### src/rtl/sys_cmd_ctrl_pkg.sv
// Shared command codes, fixed operand addresses and the controller state encoding
// for the SYS_TOP command controller.
package sys_ctrl_pkg;

  localparam logic [7:0] CMD_RF_WR   = 8'hAA;
  localparam logic [7:0] CMD_RF_RD   = 8'hBB;
  localparam logic [7:0] CMD_ALU_OP  = 8'hCC;
  localparam logic [7:0] CMD_ALU_NOP = 8'hDD;

  localparam int OPA_ADDR = 0;
  localparam int OPB_ADDR = 1;

  typedef enum logic [3:0] {
    ST_IDLE,
    ST_WR_ADDR,
    ST_WR_DATA,
    ST_RD_ADDR,
    ST_RD_WAIT,
    ST_OPA,
    ST_OPB,
    ST_FUN,
    ST_ALU_START,
    ST_ALU_WAIT,
    ST_SEND_HI,
    ST_SEND_LO
  } ctrl_state_e;

  // States that wait on the UART and are therefore covered by the frame watchdog.
  function automatic logic is_timed_state(input ctrl_state_e s);
    return s inside {ST_WR_ADDR, ST_WR_DATA, ST_RD_ADDR, ST_OPA, ST_OPB, ST_FUN};
  endfunction

endpackage

### src/rtl/sys_cmd_ctrl_if.sv
// Bundle of the controller's RX, register-file, ALU and TX FIFO signals.
// master = controller side, slave = surrounding system side.
interface sys_cmd_ctrl_if #(
  parameter int DATA_WIDTH = 8,
  parameter int ADDR_WIDTH = 4,
  parameter int FUN_WIDTH  = 4
);
  logic [DATA_WIDTH-1:0]   RX_P_DATA;
  logic                    RX_D_VLD;
  logic                    WrEn;
  logic                    RdEn;
  logic [ADDR_WIDTH-1:0]   Address;
  logic [DATA_WIDTH-1:0]   WrData;
  logic [DATA_WIDTH-1:0]   RdData;
  logic                    RdData_Valid;
  logic                    ALU_EN;
  logic [FUN_WIDTH-1:0]    ALU_FUN;
  logic                    CLK_EN;
  logic [2*DATA_WIDTH-1:0] ALU_OUT;
  logic                    OUT_Valid;
  logic [DATA_WIDTH-1:0]   TX_P_DATA;
  logic                    TX_D_VLD;
  logic                    FIFO_FULL;
  logic                    CTRL_BUSY;

  modport master (
    input  RX_P_DATA, RX_D_VLD, RdData, RdData_Valid, ALU_OUT, OUT_Valid, FIFO_FULL,
    output WrEn, RdEn, Address, WrData, ALU_EN, ALU_FUN, CLK_EN, TX_P_DATA, TX_D_VLD,
           CTRL_BUSY
  );

  modport slave (
    output RX_P_DATA, RX_D_VLD, RdData, RdData_Valid, ALU_OUT, OUT_Valid, FIFO_FULL,
    input  WrEn, RdEn, Address, WrData, ALU_EN, ALU_FUN, CLK_EN, TX_P_DATA, TX_D_VLD,
           CTRL_BUSY
  );
endinterface

### src/rtl/sys_cmd_ctrl_tx_sender.sv
// Response sequencer into the TX FIFO: optional high byte, then low byte, each pushed
// only when FIFO_FULL is low; o_done pulses together with the final byte's strobe.
module ctrl_tx_sender #(
  parameter int DATA_WIDTH = 8
) (
  input  logic                  clk,
  input  logic                  rst_n,
  input  logic                  i_start,
  input  logic                  i_hi_en,
  input  logic [DATA_WIDTH-1:0] i_hi_byte,
  input  logic [DATA_WIDTH-1:0] i_lo_byte,
  input  logic                  i_fifo_full,
  output logic [DATA_WIDTH-1:0] o_tx_data,
  output logic                  o_tx_vld,
  output logic                  o_done
);
  logic                  r_active;
  logic                  r_hi_pend;
  logic                  r_tx_vld;
  logic                  r_done;
  logic [DATA_WIDTH-1:0] r_tx_data;
  logic [DATA_WIDTH-1:0] r_lo_byte;

  // A push is never issued in the cycle right after another one, so FIFO_FULL has
  // had a cycle to reflect the previous write before it is trusted again.
  always_ff @(posedge clk or negedge rst_n) begin
    if (!rst_n) begin
      r_active  <= 1'b0;
      r_hi_pend <= 1'b0;
      r_tx_vld  <= 1'b0;
      r_done    <= 1'b0;
      r_tx_data <= '0;
      r_lo_byte <= '0;
    end else begin
      r_tx_vld <= 1'b0;
      r_done   <= 1'b0;
      if (i_start) begin
        r_active  <= 1'b1;
        r_hi_pend <= i_hi_en;
        r_lo_byte <= i_lo_byte;
        r_tx_data <= i_hi_en ? i_hi_byte : i_lo_byte;
      end else if (r_active && !r_tx_vld && !i_fifo_full) begin
        r_tx_vld <= 1'b1;
        if (r_hi_pend) begin
          r_hi_pend <= 1'b0;
        end else begin
          r_active <= 1'b0;
          r_done   <= 1'b1;
        end
      end else if (r_active && r_tx_vld) begin
        r_tx_data <= r_lo_byte;
      end
    end
  end

  assign o_tx_data = r_tx_data;
  assign o_tx_vld  = r_tx_vld;
  assign o_done    = r_done;
endmodule

### src/rtl/sys_cmd_ctrl.sv
// Command controller: parses RX byte frames, strobes the RF/ALU and returns responses
// to the TX FIFO. Define CMD_TIMEOUT_EN to compile in the inter-frame watchdog.
module sys_cmd_ctrl
  import sys_ctrl_pkg::*;
#(
  parameter int DATA_WIDTH     = 8,
  parameter int ADDR_WIDTH     = 4,
  parameter int FUN_WIDTH      = 4,
  parameter int TIMEOUT_CYCLES = 16384
) (
  input logic            REF_CLK,
  input logic            RST,
  sys_cmd_ctrl_if.master bus
);
  ctrl_state_e           r_state, w_state_next;
  logic                  r_wr_en, w_wr_en_next;
  logic                  r_rd_en, w_rd_en_next;
  logic                  r_alu_en, w_alu_en_next;
  logic                  r_clk_en, w_clk_en_next;
  logic                  r_busy, w_busy_next;
  logic [ADDR_WIDTH-1:0] r_address, w_address_next;
  logic [DATA_WIDTH-1:0] r_wr_data, w_wr_data_next;
  logic [FUN_WIDTH-1:0]  r_alu_fun, w_alu_fun_next;
  logic                  w_send_start, w_send_hi_en;
  logic [DATA_WIDTH-1:0] w_send_hi, w_send_lo;
  logic [DATA_WIDTH-1:0] w_tx_data;
  logic                  w_tx_vld, w_tx_done;
  logic                  w_timeout;

  assign w_send_hi = bus.ALU_OUT[2*DATA_WIDTH-1:DATA_WIDTH];
  assign w_send_lo = (r_state == ST_RD_WAIT) ? bus.RdData : bus.ALU_OUT[DATA_WIDTH-1:0];

`ifdef CMD_TIMEOUT_EN
  localparam int TO_W = (TIMEOUT_CYCLES > 2) ? $clog2(TIMEOUT_CYCLES) : 1;
  logic [TO_W-1:0] r_to_cnt;

  always_ff @(posedge REF_CLK or negedge RST) begin
    if (!RST)
      r_to_cnt <= '0;
    else if (bus.RX_D_VLD || (w_state_next != r_state))
      r_to_cnt <= '0;
    else if (is_timed_state(r_state))
      r_to_cnt <= r_to_cnt + 1'b1;
  end

  assign w_timeout = is_timed_state(r_state) && !bus.RX_D_VLD &&
                     (r_to_cnt == TO_W'(TIMEOUT_CYCLES - 1));
`else
  assign w_timeout = 1'b0;
`endif

  always_comb begin
    w_state_next   = r_state;
    w_wr_en_next   = 1'b0;
    w_rd_en_next   = 1'b0;
    w_alu_en_next  = 1'b0;
    w_address_next = r_address;
    w_wr_data_next = r_wr_data;
    w_alu_fun_next = r_alu_fun;
    w_send_start   = 1'b0;
    w_send_hi_en   = 1'b0;
    case (r_state)
      ST_IDLE: if (bus.RX_D_VLD) begin
        case (bus.RX_P_DATA)
          CMD_RF_WR:   w_state_next = ST_WR_ADDR;
          CMD_RF_RD:   w_state_next = ST_RD_ADDR;
          CMD_ALU_OP:  w_state_next = ST_OPA;
          CMD_ALU_NOP: w_state_next = ST_FUN;
          default:     w_state_next = ST_IDLE;
        endcase
      end
      ST_WR_ADDR: if (bus.RX_D_VLD) begin
        w_address_next = bus.RX_P_DATA[ADDR_WIDTH-1:0];
        w_state_next   = ST_WR_DATA;
      end
      ST_WR_DATA: if (bus.RX_D_VLD) begin
        w_wr_data_next = bus.RX_P_DATA;
        w_wr_en_next   = 1'b1;
        w_state_next   = ST_IDLE;
      end
      ST_RD_ADDR: if (bus.RX_D_VLD) begin
        w_address_next = bus.RX_P_DATA[ADDR_WIDTH-1:0];
        w_rd_en_next   = 1'b1;
        w_state_next   = ST_RD_WAIT;
      end
      ST_RD_WAIT: if (bus.RdData_Valid) begin
        w_send_start = 1'b1;
        w_state_next = ST_SEND_LO;
      end
      ST_OPA: if (bus.RX_D_VLD) begin
        w_address_next = ADDR_WIDTH'(OPA_ADDR);
        w_wr_data_next = bus.RX_P_DATA;
        w_wr_en_next   = 1'b1;
        w_state_next   = ST_OPB;
      end
      ST_OPB: if (bus.RX_D_VLD) begin
        w_address_next = ADDR_WIDTH'(OPB_ADDR);
        w_wr_data_next = bus.RX_P_DATA;
        w_wr_en_next   = 1'b1;
        w_state_next   = ST_FUN;
      end
      // ALU_EN is registered from this transition so it is high while in ALU_START.
      ST_FUN: if (bus.RX_D_VLD) begin
        w_alu_fun_next = bus.RX_P_DATA[FUN_WIDTH-1:0];
        w_alu_en_next  = 1'b1;
        w_state_next   = ST_ALU_START;
      end
      ST_ALU_START: w_state_next = ST_ALU_WAIT;
      ST_ALU_WAIT: if (bus.OUT_Valid) begin
        w_send_start = 1'b1;
        w_send_hi_en = 1'b1;
        w_state_next = ST_SEND_HI;
      end
      ST_SEND_HI: if (w_tx_vld)  w_state_next = ST_SEND_LO;
      ST_SEND_LO: if (w_tx_done) w_state_next = ST_IDLE;
      default:    w_state_next = ST_IDLE;
    endcase
    if (w_timeout)
      w_state_next = ST_IDLE;
    w_clk_en_next = w_state_next inside {ST_FUN, ST_ALU_START, ST_ALU_WAIT};
    w_busy_next   = (w_state_next != ST_IDLE);
  end

  always_ff @(posedge REF_CLK or negedge RST) begin
    if (!RST) begin
      r_state   <= ST_IDLE;
      r_wr_en   <= 1'b0;
      r_rd_en   <= 1'b0;
      r_alu_en  <= 1'b0;
      r_clk_en  <= 1'b0;
      r_busy    <= 1'b0;
      r_address <= '0;
      r_wr_data <= '0;
      r_alu_fun <= '0;
    end else begin
      r_state   <= w_state_next;
      r_wr_en   <= w_wr_en_next;
      r_rd_en   <= w_rd_en_next;
      r_alu_en  <= w_alu_en_next;
      r_clk_en  <= w_clk_en_next;
      r_busy    <= w_busy_next;
      r_address <= w_address_next;
      r_wr_data <= w_wr_data_next;
      r_alu_fun <= w_alu_fun_next;
    end
  end

  ctrl_tx_sender #(.DATA_WIDTH(DATA_WIDTH)) u_tx_sender (
    .clk         (REF_CLK),
    .rst_n       (RST),
    .i_start     (w_send_start),
    .i_hi_en     (w_send_hi_en),
    .i_hi_byte   (w_send_hi),
    .i_lo_byte   (w_send_lo),
    .i_fifo_full (bus.FIFO_FULL),
    .o_tx_data   (w_tx_data),
    .o_tx_vld    (w_tx_vld),
    .o_done      (w_tx_done)
  );

  assign bus.WrEn      = r_wr_en;
  assign bus.RdEn      = r_rd_en;
  assign bus.Address   = r_address;
  assign bus.WrData    = r_wr_data;
  assign bus.ALU_EN    = r_alu_en;
  assign bus.ALU_FUN   = r_alu_fun;
  assign bus.CLK_EN    = r_clk_en;
  assign bus.CTRL_BUSY = r_busy;
  assign bus.TX_P_DATA = w_tx_data;
  assign bus.TX_D_VLD  = w_tx_vld;
endmodule

### src/flat_wrapper.sv
// flat-port wrapper written by rule: the top's interface ports become plain ports
module sys_cmd_ctrl_flat import sys_ctrl_pkg::*;
#(
  parameter int DATA_WIDTH     = 8,
  parameter int ADDR_WIDTH     = 4,
  parameter int FUN_WIDTH      = 4,
  parameter int TIMEOUT_CYCLES = 16384
)
  (REF_CLK, RST, bus_RX_P_DATA, bus_RX_D_VLD, bus_RdData, bus_RdData_Valid, bus_ALU_OUT, bus_OUT_Valid, bus_FIFO_FULL, bus_WrEn, bus_RdEn, bus_Address, bus_WrData, bus_ALU_EN, bus_ALU_FUN, bus_CLK_EN, bus_TX_P_DATA, bus_TX_D_VLD, bus_CTRL_BUSY);
  sys_cmd_ctrl_if #(.DATA_WIDTH(DATA_WIDTH), .ADDR_WIDTH(ADDR_WIDTH), .FUN_WIDTH(FUN_WIDTH)) bus_i ();
  input logic REF_CLK;
  input logic RST;
  input wire logic [$bits(bus_i.RX_P_DATA)-1:0] bus_RX_P_DATA;
  input wire logic [$bits(bus_i.RX_D_VLD)-1:0] bus_RX_D_VLD;
  input wire logic [$bits(bus_i.RdData)-1:0] bus_RdData;
  input wire logic [$bits(bus_i.RdData_Valid)-1:0] bus_RdData_Valid;
  input wire logic [$bits(bus_i.ALU_OUT)-1:0] bus_ALU_OUT;
  input wire logic [$bits(bus_i.OUT_Valid)-1:0] bus_OUT_Valid;
  input wire logic [$bits(bus_i.FIFO_FULL)-1:0] bus_FIFO_FULL;
  output wire logic [$bits(bus_i.WrEn)-1:0] bus_WrEn;
  output wire logic [$bits(bus_i.RdEn)-1:0] bus_RdEn;
  output wire logic [$bits(bus_i.Address)-1:0] bus_Address;
  output wire logic [$bits(bus_i.WrData)-1:0] bus_WrData;
  output wire logic [$bits(bus_i.ALU_EN)-1:0] bus_ALU_EN;
  output wire logic [$bits(bus_i.ALU_FUN)-1:0] bus_ALU_FUN;
  output wire logic [$bits(bus_i.CLK_EN)-1:0] bus_CLK_EN;
  output wire logic [$bits(bus_i.TX_P_DATA)-1:0] bus_TX_P_DATA;
  output wire logic [$bits(bus_i.TX_D_VLD)-1:0] bus_TX_D_VLD;
  output wire logic [$bits(bus_i.CTRL_BUSY)-1:0] bus_CTRL_BUSY;
  assign bus_i.RX_P_DATA = bus_RX_P_DATA;
  assign bus_i.RX_D_VLD = bus_RX_D_VLD;
  assign bus_i.RdData = bus_RdData;
  assign bus_i.RdData_Valid = bus_RdData_Valid;
  assign bus_i.ALU_OUT = bus_ALU_OUT;
  assign bus_i.OUT_Valid = bus_OUT_Valid;
  assign bus_i.FIFO_FULL = bus_FIFO_FULL;
  assign bus_WrEn = bus_i.WrEn;
  assign bus_RdEn = bus_i.RdEn;
  assign bus_Address = bus_i.Address;
  assign bus_WrData = bus_i.WrData;
  assign bus_ALU_EN = bus_i.ALU_EN;
  assign bus_ALU_FUN = bus_i.ALU_FUN;
  assign bus_CLK_EN = bus_i.CLK_EN;
  assign bus_TX_P_DATA = bus_i.TX_P_DATA;
  assign bus_TX_D_VLD = bus_i.TX_D_VLD;
  assign bus_CTRL_BUSY = bus_i.CTRL_BUSY;
  sys_cmd_ctrl #(.DATA_WIDTH(DATA_WIDTH), .ADDR_WIDTH(ADDR_WIDTH), .FUN_WIDTH(FUN_WIDTH), .TIMEOUT_CYCLES(TIMEOUT_CYCLES)) u_core (.REF_CLK(REF_CLK), .RST(RST), .bus(bus_i));
endmodule
### config.mk
export PLATFORM = ihp-sg13g2
export DESIGN_NAME = sys_cmd_ctrl_flat
export DESIGN_NICKNAME = d
export VERILOG_FILES = /design/src/rtl/sys_cmd_ctrl_pkg.sv /design/src/rtl/sys_cmd_ctrl_if.sv /design/src/rtl/sys_cmd_ctrl_tx_sender.sv /design/src/rtl/sys_cmd_ctrl.sv /design/src/flat_wrapper.sv
export SDC_FILE = /design/constraint.sdc
export NUM_CORES = 1
export LEC_CHECK = 0
export ABC_AREA = 1
export BUFFER_PORTS_ARGS = -buffer_cell sg13g2_buf_2
export CAP_MARGIN = 20
export CORE_MARGIN = 24
export CORE_UTILIZATION = 40
export DETAILED_ROUTE_END_ITERATION = 16
export PLACE_DENSITY_LB_ADDON = 0.12
export RECOVER_POWER = 100
export SYNTH_ARGS = -nofsm -noshare
export SYNTH_HDL_FRONTEND = slang
export SYNTH_HIERARCHICAL = 1
export SYNTH_SLANG_ARGS = --single-unit
### constraint.sdc
create_clock -name REF_CLK -period 1.15 [get_ports REF_CLK]
set_input_delay 0.0575 -clock REF_CLK [delete_from_list [all_inputs] [get_ports REF_CLK]]
set_output_delay 0.0575 -clock REF_CLK [all_outputs]
set_load 0.01 [all_outputs]
### ihp-sg13g2_excerpts/config.mk
# Excerpt of ihp-sg13g2/config.mk
# A value set with ?= is a default, which the design's own settings replace.
export DONT_USE_CELLS += \
sg13g2_lgcp_1 \
sg13g2_sighold \
sg13g2_slgcp_1 \
sg13g2_dfrbp_2
export MIN_ROUTING_LAYER    ?= Metal2
export MAX_ROUTING_LAYER    ?= Metal5
### ihp-sg13g2_excerpts/tech.lef
# Excerpt of ihp-sg13g2/lef/sg13g2_tech.lef
LAYER Metal2
  TYPE ROUTING ;
  DIRECTION VERTICAL ;
  PITCH 0.48 ;
  WIDTH 0.20 ;
END Metal2
LAYER Metal3
  TYPE ROUTING ;
  DIRECTION HORIZONTAL ;
  PITCH 0.42 ;
  WIDTH 0.20 ;
END Metal3
LAYER Metal4
  TYPE ROUTING ;
  DIRECTION VERTICAL ;
  PITCH 0.48 ;
  WIDTH 0.20 ;
END Metal4
LAYER Metal5
  TYPE ROUTING ;
  DIRECTION HORIZONTAL ;
  PITCH 0.42 ;
  WIDTH 0.20 ;
END Metal5
# Excerpt of ihp-sg13g2/lef/sg13g2_stdcell.lef
SITE CoreSite
  CLASS CORE ;
  SIZE 0.48 BY 3.78 ;
END CoreSite
### ihp-sg13g2_excerpts/setRC.tcl
# Excerpt of ihp-sg13g2/setRC.tcl
# kohm/um and pF/um, for estimates until the routed wires are extracted.
set_layer_rc -layer Metal2 -resistance 2.53519E-03 -capacitance 1.69121E-04
set_layer_rc -layer Metal3 -resistance 1.54329E-03 -capacitance 1.82832E-04
set_layer_rc -layer Metal4 -resistance 6.31424E-04 -capacitance 1.66454E-04
set_layer_rc -layer Metal5 -resistance 6.84051E-04 -capacitance 8.57431E-05
set_wire_rc -signal -resistance 2.07259E-03 -capacitance 1.73072E-04
set_wire_rc -clock -resistance 2.48603E-03 -capacitance 1.44812E-04
### ihp-sg13g2_excerpts/cells.lib
/* Parts of the Liberty data used for synthesis and timing (excerpt, values as in the source). It
   holds, for a selection of cell families, the type with the most instances after synthesis of run
   1. It also covers part of the worst setup path after layout of run 1. Some of that path's arcs
   have their delay table, in full. Other cells, attributes and tables are omitted. */
/* ihp-sg13g2/lib/sg13g2_stdcell_typ_1p20V_25C.lib */
library (sg13g2_stdcell_typ_1p20V_25C) {
  delay_model : table_lookup;
  capacitive_load_unit (1,pf);
  leakage_power_unit : "1pW";
  time_unit : "1ns";
  voltage_unit : "1V";
  nom_temperature : 25;
  nom_voltage : 1.2;
  operating_conditions (sg13g2_stdcell_typ_1p20V_25C) {
    process : 1;
    temperature : 25;
    voltage : 1.2;
  }
  lu_table_template (TIMING_DELAY_7x7ds1) {
    variable_1 : input_net_transition;
    variable_2 : total_output_net_capacitance;
  }
  cell (sg13g2_a21oi_2) {
    area : 14.5152;
    pin (Y) {
      direction : "output";
      function : "!((A1*A2)+B1)";
      max_capacitance : 0.6;
      timing () {
        related_pin : "A1";
        timing_sense : negative_unate;
        timing_type : combinational;
        cell_rise (TIMING_DELAY_7x7ds1) {
          index_1 ("0.0186, 0.0966, 0.174, 0.3294, 0.6408, 1.263, 2.5074");
          index_2 ("0.001, 0.0468, 0.078, 0.1296, 0.216, 0.36, 0.6");
          values ( \
            "0.0426892, 0.17852, 0.269002, 0.418546, 0.668609, 1.08553, 1.78121", \
            "0.0672979, 0.210893, 0.301835, 0.45173, 0.702437, 1.11971, 1.81559", \
            "0.0802396, 0.238021, 0.330107, 0.480263, 0.7311, 1.14825, 1.84389", \
            "0.0951889, 0.285704, 0.384, 0.537452, 0.789222, 1.20678, 1.90207", \
            "0.110399, 0.361723, 0.476112, 0.64425, 0.905577, 1.32634, 2.02224", \
            "0.124845, 0.46811, 0.612654, 0.813549, 1.10723, 1.55231, 2.25791", \
            "0.1438, 0.608124, 0.804323, 1.06648, 1.4228, 1.93615, 2.69882" \
          );
        }
      }
    }
    pin (A1) {
      direction : "input";
      capacitance : 0.00581304;
    }
    pin (A2) {
      direction : "input";
      capacitance : 0.00608028;
    }
    pin (B1) {
      direction : "input";
      capacitance : 0.00564011;
    }
  }
  cell (sg13g2_buf_8) {
    area : 23.5872;
    pin (X) {
      direction : "output";
      function : "A";
      max_capacitance : 2.4;
      timing () {
        related_pin : "A";
        timing_sense : positive_unate;
        timing_type : combinational;
        cell_rise (TIMING_DELAY_7x7ds1) {
          index_1 ("0.0186, 0.0966, 0.174, 0.3294, 0.6408, 1.263, 2.5074");
          index_2 ("0.001, 0.1872, 0.312, 0.5184, 0.864, 1.44, 2.4");
          values ( \
            "0.0558704, 0.128711, 0.172578, 0.244419, 0.365035, 0.565099, 0.898737", \
            "0.0936785, 0.167695, 0.211413, 0.283443, 0.403843, 0.604508, 0.938082", \
            "0.118276, 0.194256, 0.23788, 0.309986, 0.430223, 0.630608, 0.964049", \
            "0.153844, 0.234287, 0.277558, 0.348997, 0.468887, 0.668695, 1.00243", \
            "0.202884, 0.292883, 0.335451, 0.406911, 0.526009, 0.725633, 1.05896", \
            "0.269509, 0.377137, 0.419155, 0.489546, 0.608051, 0.806617, 1.13888", \
            "0.359444, 0.487487, 0.536873, 0.606497, 0.725066, 0.923544, 1.25452" \
          );
        }
      }
    }
    pin (A) {
      direction : "input";
      capacitance : 0.00856578;
    }
  }
  cell (sg13g2_dfrbpq_1) {
    area : 48.9888;
    cell_leakage_power : 510.516;
    pin (Q) {
      direction : "output";
      function : "IQ";
      max_capacitance : 0.3;
    }
    pin (CLK) {
      direction : "input";
      capacitance : 0.00276968;
    }
    pin (D) {
      direction : "input";
      capacitance : 0.00141962;
    }
    pin (RESET_B) {
      direction : "input";
      capacitance : 0.00508666;
    }
    ff (IQ,IQN) {
      clear : "RESET_B'";
      clocked_on : "CLK";
      next_state : "D";
    }
  }
  cell (sg13g2_inv_1) {
    area : 5.4432;
    pin (Y) {
      direction : "output";
      function : "!(A)";
      max_capacitance : 0.3;
      timing () {
        related_pin : "A";
        timing_sense : negative_unate;
        timing_type : combinational;
        cell_fall (TIMING_DELAY_7x7ds1) {
          index_1 ("0.0186, 0.0966, 0.174, 0.3294, 0.6408, 1.263, 2.5074");
          index_2 ("0.001, 0.0234, 0.039, 0.0648, 0.108, 0.18, 0.3");
          values ( \
            "0.0198838, 0.0721482, 0.106608, 0.163526, 0.258838, 0.417664, 0.68239", \
            "0.0396842, 0.11785, 0.155482, 0.21366, 0.309006, 0.467732, 0.732414", \
            "0.0504068, 0.151895, 0.196172, 0.259858, 0.357974, 0.517016, 0.781368", \
            "0.0639681, 0.20284, 0.259958, 0.33725, 0.447722, 0.613551, 0.87889", \
            "0.0825663, 0.278092, 0.355484, 0.457674, 0.59548, 0.788178, 1.07181", \
            "0.10692, 0.382434, 0.493138, 0.633677, 0.820791, 1.06594, 1.40599", \
            "0.138582, 0.518518, 0.678865, 0.883179, 1.1421, 1.4823, 1.92415" \
          );
        }
      }
    }
    pin (A) {
      direction : "input";
      capacitance : 0.00286745;
    }
  }
  cell (sg13g2_nand2_1) {
    area : 7.2576;
    cell_leakage_power : 81.2456;
    pin (Y) {
      direction : "output";
      function : "!(A*B)";
      max_capacitance : 0.3;
    }
    pin (A) {
      direction : "input";
      capacitance : 0.00288593;
    }
    pin (B) {
      direction : "input";
      capacitance : 0.00297812;
    }
  }
  cell (sg13g2_nor2_1) {
    area : 7.2576;
    cell_leakage_power : 82.9235;
    pin (Y) {
      direction : "output";
      function : "!(A+B)";
      max_capacitance : 0.3;
    }
    pin (A) {
      direction : "input";
      capacitance : 0.00304068;
    }
    pin (B) {
      direction : "input";
      capacitance : 0.00291906;
    }
  }
}
# Cells and area after synthesis of run 1, for the excerpt's cell types

Instances and area:

| cell type                     | count | area of all instances (µm²) |
|---|---|---|
| nand2_1                       | 57    | 413.7 |
| dfrbpq_1                      | 45    | 2204.5 |
| nor2_1                        | 42    | 304.8 |
| inv_1                         | 27    | 147.0 |
| buf_8                         | 2     | 47.2 |
| a21oi_2                       | 1     | 14.5 |
| types not in the excerpt (19) | 106   | 1175.7 |
| total                         | 280   | 4307.4 |

# Slew, load and delay along the final worst setup path of run 1

Extracted parasitics: loads include the wires, and delays are computed at the effective capacitance, not at the whole load.

Path kind: register to register
Launch clock arrival: 0.2294 ns

Arc by arc:

| cell type | arc    | transitions | wire delay to the input (ns) | input slew (ns) | output load (pF) | cell delay (ns) | arrival at the output (ns) |
|---|---|---|---|---|---|---|---|
| dfrbpq_2  | CLK->Q | rise->rise  | 0.0000                       | 0.0485          | 0.0176           | 0.2078          | 0.4372 |
| inv_4     | A->Y   | rise->fall  | 0.0002                       | 0.0483          | 0.0197           | 0.0358          | 0.4731 |
| nor3_2    | A->Y   | fall->rise  | 0.0000                       | 0.0252          | 0.0110           | 0.1168          | 0.5900 |
| inv_1     | A->Y   | rise->fall  | 0.0001                       | 0.1058          | 0.0068           | 0.0620          | 0.6521 |
| o21ai_1   | A1->Y  | fall->rise  | 0.0000                       | 0.0419          | 0.0130           | 0.1602          | 0.8124 |
| buf_8     | A->X   | rise->rise  | 0.0001                       | 0.1612          | 0.0431           | 0.1312          | 0.9437 |
| buf_4     | A->X   | rise->rise  | 0.0005                       | 0.0395          | 0.0384           | 0.1126          | 1.0567 |
| nand2_1   | B->Y   | rise->fall  | 0.0002                       | 0.0536          | 0.0113           | 0.0916          | 1.1485 |
| nand2_2   | A->Y   | fall->rise  | 0.0001                       | 0.0767          | 0.0068           | 0.0448          | 1.1933 |
| nand2_2   | A->Y   | rise->fall  | 0.0000                       | 0.0345          | 0.0077           | 0.0474          | 1.2408 |
| a21oi_2   | A1->Y  | fall->rise  | 0.0000                       | 0.0372          | 0.0020           | 0.0514          | 1.2923 |

Arrival time: 1.2923 ns
Data required time: 1.2604 ns
Setup slack: -0.0319 ns

==> results of run 1 <==
-- sequential cells by signal, indices dropped and copies added, names as in the netlist --
register,cells
u_core/bus.WrData,8
u_core/u_tx_sender/o_tx_data,8
u_core/u_tx_sender/r_lo_byte,8
u_core/bus.ALU_FUN,4
u_core/bus.Address,4
u_core/r_state,4
u_core/bus.ALU_EN,1
u_core/bus.CLK_EN,1
u_core/bus.CTRL_BUSY,1
u_core/bus.RdEn,1
u_core/bus.WrEn,1
u_core/u_tx_sender/o_done,1
u_core/u_tx_sender/o_tx_vld,1
u_core/u_tx_sender/r_active,1
u_core/u_tx_sender/r_hi_pend,1
-- per-layer routing --
metal	track usage (%)	part of all wire (%)	wire length, um	vias to the layer above
Metal3	9.008	44	4104	22
Metal2	13.59	55	5189	927
Metal5	0	0	0	-
Metal4	0.01942	0.79	74	0
Metal1	-	-	-	1170
-- placed cells by master, fill, tap and decap left out --
master and count:
inv_2 1, dfrbpq_2 4, nand3b_1 1, nor3_2 5, nor3_1 2, buf_4 17
a21oi_2 3, buf_8 2, nor2_1 39, buf_2 43, nor2_2 6, nor2b_2 1
xor2_1 1, o21ai_1 20, a21oi_1 20, dlygate4sd3_1 1, mux2_1 10, dfrbpq_1 41
nand2b_1 11, nor2b_1 1, a21o_1 1, a221oi_1 1, buf_1 62, inv_1 29
inv_4 5, nand3_1 11, nand2_2 18, nand2_1 46
-- through the flow --
step           hold WS (ns)  setup WS (ns)  power [mW]
6_report            0.01790       -0.03188       5.463
3_3_place_gp         0.2501        0.01558       4.737
3_5_place_dp         0.2503       -0.01767       4.745
4_1_cts            0.005407       0.001285       5.480
5_1_grt            0.003071       -0.09762       5.820
2_1_floorplan        0.1545       -0.01442       4.095
-- logic make-up (layout without fill, tap and decap cells) --
group	Yosys count	in the layout	synth area share, %
AND/OR/NAND/NOR	141	141	26.37
XOR/XNOR	1	1	0.3370
multiplexers	10	10	4.212
buffers and inverters	38	160	8.088
flip-flops	45	45	51.18
AO/OA/AOI/OAI	45	45	9.815
-- final cells by class --
cell class / instances / area [um^2]
inverters: 32 / 203.2
repair buffers: 112 / 990.7
flip-flops and latches: 45 / 2212
multi-input cells: 197 / 1842
clock buffers: 13 / 159.7
fillers: 617 / 4766
clock inverters: 3 / 16.33
-- final timing paths --
path,startpoint,end,slack (ns)
setup / recovery,u_core/r_state[3],u_core/u_tx_sender/o_tx_data[3],-0.03
setup reg to reg,u_core/r_state[3],u_core/u_tx_sender/o_tx_data[3],-0.03
hold reg to reg,u_core/u_tx_sender/r_hi_pend,u_core/u_tx_sender/o_done,0.28
min in group asynchronous,RST,u_core/r_state[1],0.12
hold / removal,bus_RX_P_DATA[0],u_core/bus.Address[0],0.02
max in group asynchronous,RST,u_core/bus.WrData[7],0.48
-- critical path: cells and delay by family, from the launching register on --
| family | cells | cell delay [ns] |
|---|---|---|
| DFF | 1 | 0.21 |
| AOI/OAI and AO/OA | 2 | 0.21 |
| and+or+nand+nor | 4 | 0.30 |
| buffers and inverters | 4 | 0.34 |
-- power groups by stage --
stage	Combinational (mW)	Clock, mW	Sequential, mW
2_1_floorplan	0.828	0	3.27
3_3_place_gp	1.53	0	3.21
3_5_place_dp	1.54	0	3.21
4_1_cts	1.58	0.718	3.18
5_1_grt	1.82	0.779	3.22
6_report	1.60	0.697	3.17
-- timing repair --
item	4_1_cts	5_1_grt
hold buffers	1	0
setup buffers	4	9
pin swaps	1	7
resized for setup	1	32
hold endpoints to repair	1	0
endpoints found under the setup margin	9	28
==> summary.md, run 1 <==
| Metric | Value |
|---|---|
| Status | `finished with violations` |
| Failing checks | `setup timing` |
| Vias | `around 2100` |
| Synthesized instance count | `280` |
| R2R cell count | `10` |
| Vias in the first global route | `between 2000 and 2500` |
| Number of port buffers | `67` |
| CP Cell Sequence | `inv_4 > nor3_2 > inv_1 > o21ai_1 > buf_8 > buf_4 > nand2_1 > nand2_2 > nand2_2 > a21oi_2` |
| Final Util | `53.22%` |
| Worst hold path type | `input pin to flip-flop` |
| Drt pass-1 iters | `4` |
| Clk sink count | `45` |
| Ports | `68` |
| RSZ-0062 raised after global routing | `yes` |
| Most common cell in the netlist | `nand2_1` |
| Worst-path clk slew | `0.05 ns` |
| Area grow syn2layout | `25.91%` |
| Die Area | `23030 um^2` |
| Mapped Nets | `roughly 320` |
| Final Max Slew Viols | `0` |
| CP required | `around 1.3 ns` |
| GR Overflow Total | `0` |
| Pwr Density | `about 1000 nW/um^2` |
| Clock power share | `approximately 13%` |
| GRT Util Overall | `between 5 and 6%` |
| CTS tree | `built` |
| Final Hold Vio Count | `0` |
| Vias per inst | `between 5 and 6` |
| Final WS setup | `-0.03188 ns` |
| Antenna Cells | `0` |
| Placed cell area | `5060 um^2` |
| Final ANT Viol Nets | `0` |
| Clock Latency Late Sink | `0.23 ns` |
| Largest cells by area after synthesis | `dfrbpq_1, nand2_1, nor2_1` |
| Setup TNS | `-0.07527 ns` |
| Aggregate routed wire length | `between 9000 and 10000 um` |
| Hpwl dp | `approximately 7400 um` |
| YS warnings | `5` |
| Well tap count | `0` |
| Setup crit end kind | `flip-flop` |
| Sequential Power Share | `roughly 58%` |
| Cell count after placement | `~370` |
| Most frequent cells after synthesis | `nand2_1, dfrbpq_1, nor2_1` |
| Gpl congestion | `about 0.51` |
| Worst VDD drop | `0.01702 V` |
| Crit-path slowest cell | `dfrbpq_2` |
| Tcrit/Tclk final | `102.8%` |
| Die X | `151.8 um` |
| Std cell rows | `26` |
| DR WL/cell | `between 20 and 25 um` |
| Comb power frac | `29.3%` |
| Synthesized area per cell | `around 15 um^2` |
| Clk Tree Root Cell | `buf_4` |
| Nets | `between 400 and 500` |
| Leak | `~320 nW` |
| Max_cap viols | `0` |
| Pint | `between 3 and 4 mW` |
| CP max FO | `8` |
| Die Span Y | `151.8 um` |
| Final Non-Filler Cells | `roughly 400` |
| Synth unique cells | `25` |
| Share of layout cells above drive strength 1 | `a little over a quarter` |
| CP max stage delay | `between 0.2 and 0.25 ns` |
| Max-fanout violation count | `0` |
| Crit path DAT | `1.29 ns` |
| Synth Cell Area | `between 4000 and 5000 um^2` |
| Switching share of power | `between 20 and 30%` |
| Clock buffer depth | `2` |
| Synthesis-stage register bit count | `45` |
| Initial Util | `42.27%` |
| Final setup violation count | `5` |
| Crit Path Category | `flip-flop to flip-flop` |
| Final Cell Area | `5423 um^2` |
| First-pass GRT wire length | `14360 um` |
| DRC | `0` |
| Htree depth | `3` |
| Crit-path most repeated cell | `nand2_2` |
| CORE AREA | `between 10000 and 15000 um^2` |
| Share of the synthesized area in the top cell type | `about half` |
| Post-synth top area cell | `dfrbpq_1` |
| Synth Flop Type | `dfrbpq_1` |
| Relative slew slack | `around nine tenths` |
| Startpoint types | `flip-flop` |
| Cts bufs inserted | `9` |
| Starting DRC count in detailed routing | `114` |
| Switch Pwr | `roughly 1.5 mW` |
| Worst Tran Pin Value | `around 0.25 ns` |
| Hold Crit Depth | `3` |
| Final min period | `between 1 and 1.5 ns` |
| FMAX | `roughly 0.85 GHz` |
| Post-synthesis sequential area ratio | `51.18%` |
| Initial antenna violation count | `0` |
| Pin count of the biggest net entering global routing | `9` |
| Clk_skew | `0.006413 ns` |
(Power assumes the default switching activity.)
==> run 2, diff against run 1 <==
- CORE_ASPECT_RATIO: unset -> 1.2
==> run 2 against run 1 <==
Against the previous run:
- the run still ends with setup timing unresolved
- cell count up 1.7%
- critical endpoint is now u_core/u_tx_sender/o_tx_data[4]
- register-to-register slack better by 0.03 ns
- worst hold slack worse by 0.0047 ns
- global-route usage is 0.13 points higher
- worst setup slack improved by 0.026 ns
- non-clock buffer count up 7
- largest cell class unchanged
- design area rose by 1.0%
==> summary.md, run 2 (synthesis gave the netlist of run 1 again) <==
| Metric | Value |
|---|---|
| Vias in the first global route | `2281 (+1.6%)` |
| Starting DRC count in detailed routing | `157 (+38%)` |
| Clk sink count | `45 (unchanged)` |
| Final ANT Viol Nets | `0 (unchanged)` |
| Std cell rows | `29 (+12%)` |
| Vias per inst | `5.306 (+0.65%)` |
| Die X | `142.7 um (-6.0%)` |
| Initial antenna violation count | `0 (unchanged)` |
| Drt pass-1 iters | `4 (unchanged)` |
| Metal3 Usage GRT | `9.176% (+0.17 points)` |
| Relative slew slack | `90.92% (+0.72 points)` |
| Final Max Slew Viols | `0 (unchanged)` |
| Max-fanout violation count | `0 (unchanged)` |
| Setup TNS | `-0.009202 ns (+0.06606 ns)` |
| Tcrit/Tclk final | `100.5% (-2.3 points)` |
| Die Span Y | `161.7 um (+6.5%)` |
| Hpwl dp | `7440 um (+0.95%)` |
| Final min period | `1.156 ns (-0.02601 ns)` |
| Vias | `2170 (+2.4%)` |
| DR WL/cell | `22.44 um (-3.7%)` |
| Area grow syn2layout | `27.21%` |
| CP Cell Sequence | `inv_4 > nor3_2 > inv_1 > o21ai_1 > buf_4 > nand2_2 > buf_8 > nand2_1 > nand2_1 > a21oi_1` |
| Htree depth | `3 (unchanged)` |
| Leak | `327.0 nW (+1.7%)` |
| Filler instances | `638 (+3.4%)` |
| Ports | `68 (unchanged)` |
| Metal3 Wirelength | `4111 um (+0.17%)` |
| Well tap count | `0 (unchanged)` |
| Register area | `2212 um^2 (unchanged)` |
| Clk_skew | `0.006463 ns (+0.00004965 ns)` |
| Antenna Cells | `0 (unchanged)` |
| Most frequent cells in the layout | `buf_1, buf_2, nand2_1` |
| Setup crit end kind | `flip-flop` |
| WP buf/inv | `4 (unchanged)` |
| Crit path DAT | `1.27 ns (-0.02 ns)` |
| Pwr Density | `998.1 nW/um^2 (-0.92%)` |
| Final Non-Filler Cells | `409 (+1.7%)` |
| Final Hold Vio Count | `0 (unchanged)` |
| CP required | `1.27 ns (about the same)` |
| Final Cell Area | `5479 um^2 (+1.0%)` |
| Routed length on Metal2 | `4941 um (-4.8%)` |
| GR Overflow Total | `0 (unchanged)` |
| Die Area | `23080 um^2 (+0.18%)` |
| Cell count after placement | `380 (+1.9%)` |
| Number of port buffers | `67 (unchanged)` |
| Nets | `442 (+1.6%)` |
| CP top delay family | `buffers and inverters` |
| Commonest non-fill, non-tap cell in the layout | `buf_1` |
| CP max stage delay | `0.20 ns (about the same)` |
| CTS tree | `built` |
| RSZ-0062 raised after global routing | `yes` |
| GRT Util Overall | `5.660% (+0.13 points)` |
| Clock buffer depth | `2 (unchanged)` |
| Status | `finished with violations` |
| Busiest grt layer | `Metal2` |
| Final setup violation count | `2 (-3)` |
| Final WS setup | `-0.005866 ns (+0.02601 ns)` |
| Max_cap viols | `0 (unchanged)` |
| Initial Util | `41.55% (-0.72 points)` |
| Clock Latency Late Sink | `0.24 ns (about the same)` |
| Worst VDD drop | `0.009739 V (-43%)` |
| CORE AREA | `10370 um^2 (+1.7%)` |
| Gpl congestion | `0.5128 (+0.39%)` |
| Area of the multi-input gates | `1838 um^2 (-0.20%)` |
| Clk Tree Root Cell | `buf_4` |
| First-pass GRT wire length | `14260 um (-0.70%)` |
| Crit Path Category | `flip-flop to flip-flop` |
| CP max FO | `7 (-1)` |
| Worst hold path type | `input pin to flip-flop` |
| Share of layout cells above drive strength 1 | `25.18% (-0.94 points)` |
| Worst Tran Pin Value | `0.2278 ns (-0.01796 ns)` |
| Worst-path clk slew | `0.05 ns (about the same)` |
| Cts bufs inserted | `9 (unchanged)` |
| Crit-path slowest cell | `dfrbpq_2` |
| Metal4 WL | `127 um (+72%)` |
| Pin count of the biggest net entering global routing | `9 (unchanged)` |
| Metal4 Use GR | `0% (-0.019 points)` |
| Failing checks | `setup timing` |
| Startpoint types | `flip-flop` |
| Crit-path most repeated cell | `nand2_1` |
| FMAX | `0.8652 GHz (+2.3%)` |
| Aggregate routed wire length | `9179 um (-2.0%)` |
| GR Util Metal2 | `13.94% (+0.34 points)` |
| DRC | `0 (unchanged)` |
| Placed cell area | `5108 um^2 (+0.93%)` |
## run 2: timing repair
action / in CTS / in global routing
pin swaps: 1 / 2
endpoints found under the setup margin: 11 / 23
hold endpoints to repair: 1 / 4
hold buffers: 1 / 2
setup buffers: 4 / 6
resized for setup: 5 / 26
cloned: 0 / 0
## run 2: worst reg2reg max path, delay by kind of cell (launching register included)
| family | cells | stage delay (ns) |
|---|---|---|
| AND/OR/NAND/NOR | 4 | 0.29 |
| flip-flops | 1 | 0.20 |
| AO/OA/AOI/OAI | 2 | 0.19 |
| buffers and inverters | 4 | 0.34 |
## run 2: layout make-up
type	count	share of cell area [%]
flip-flops and latches	45	40.36
repair buffers	119	19.34
inverters	32	3.543
multi-input cells	197	33.54
clock inverters	3	0.2980
clock buffers	13	2.914
## run 2: power breakdown
group / switching (mW) / internal [mW]
Clock: 0.364 / 0.334
Combinational: 0.900 / 0.698
Sequential: 0.190 / 2.98
Total: 1.45 / 4.01
## run 2: routing by layer
layer	up-vias	part of all wire (%)
Metal1	1188	-
Metal2	959	54
Metal3	23	45
Metal4	0	1.4
Metal5	-	0
## run 2: worst paths after layout
check | slack, ns | depth (start not counted) | endpoint | from
min reg2reg | 0.27 | 1 | u_core/u_tx_sender/o_done | u_core/u_tx_sender/r_hi_pend
max reg2reg | -0.006 | 10 | u_core/u_tx_sender/o_tx_data[4] | u_core/r_state[3]
min | 0.01 | 3 | u_core/bus.Address[2] | bus_RX_P_DATA[2]
max | -0.006 | 10 | u_core/u_tx_sender/o_tx_data[4] | u_core/r_state[3]
max in group asynchronous | 0.17 | 4 | u_core/bus.WrData[4] | RST
min in group asynchronous | 0.42 | 2 | u_core/u_tx_sender/r_lo_byte[2] | RST
## run 2: through the flow
step	total power, mW	hold slack (ns)	setup WS, ns	util (%)
floorplan	4.095	0.1545	-0.01442	-
global placement	4.773	0.2429	0.008433	49.27
detailed placement	4.796	0.2510	-0.01125	49.27
CTS	5.533	0.002758	0.01166	51.69
global route	5.830	0.003413	-0.08596	52.86
finish	5.469	0.01319	-0.005866	52.86
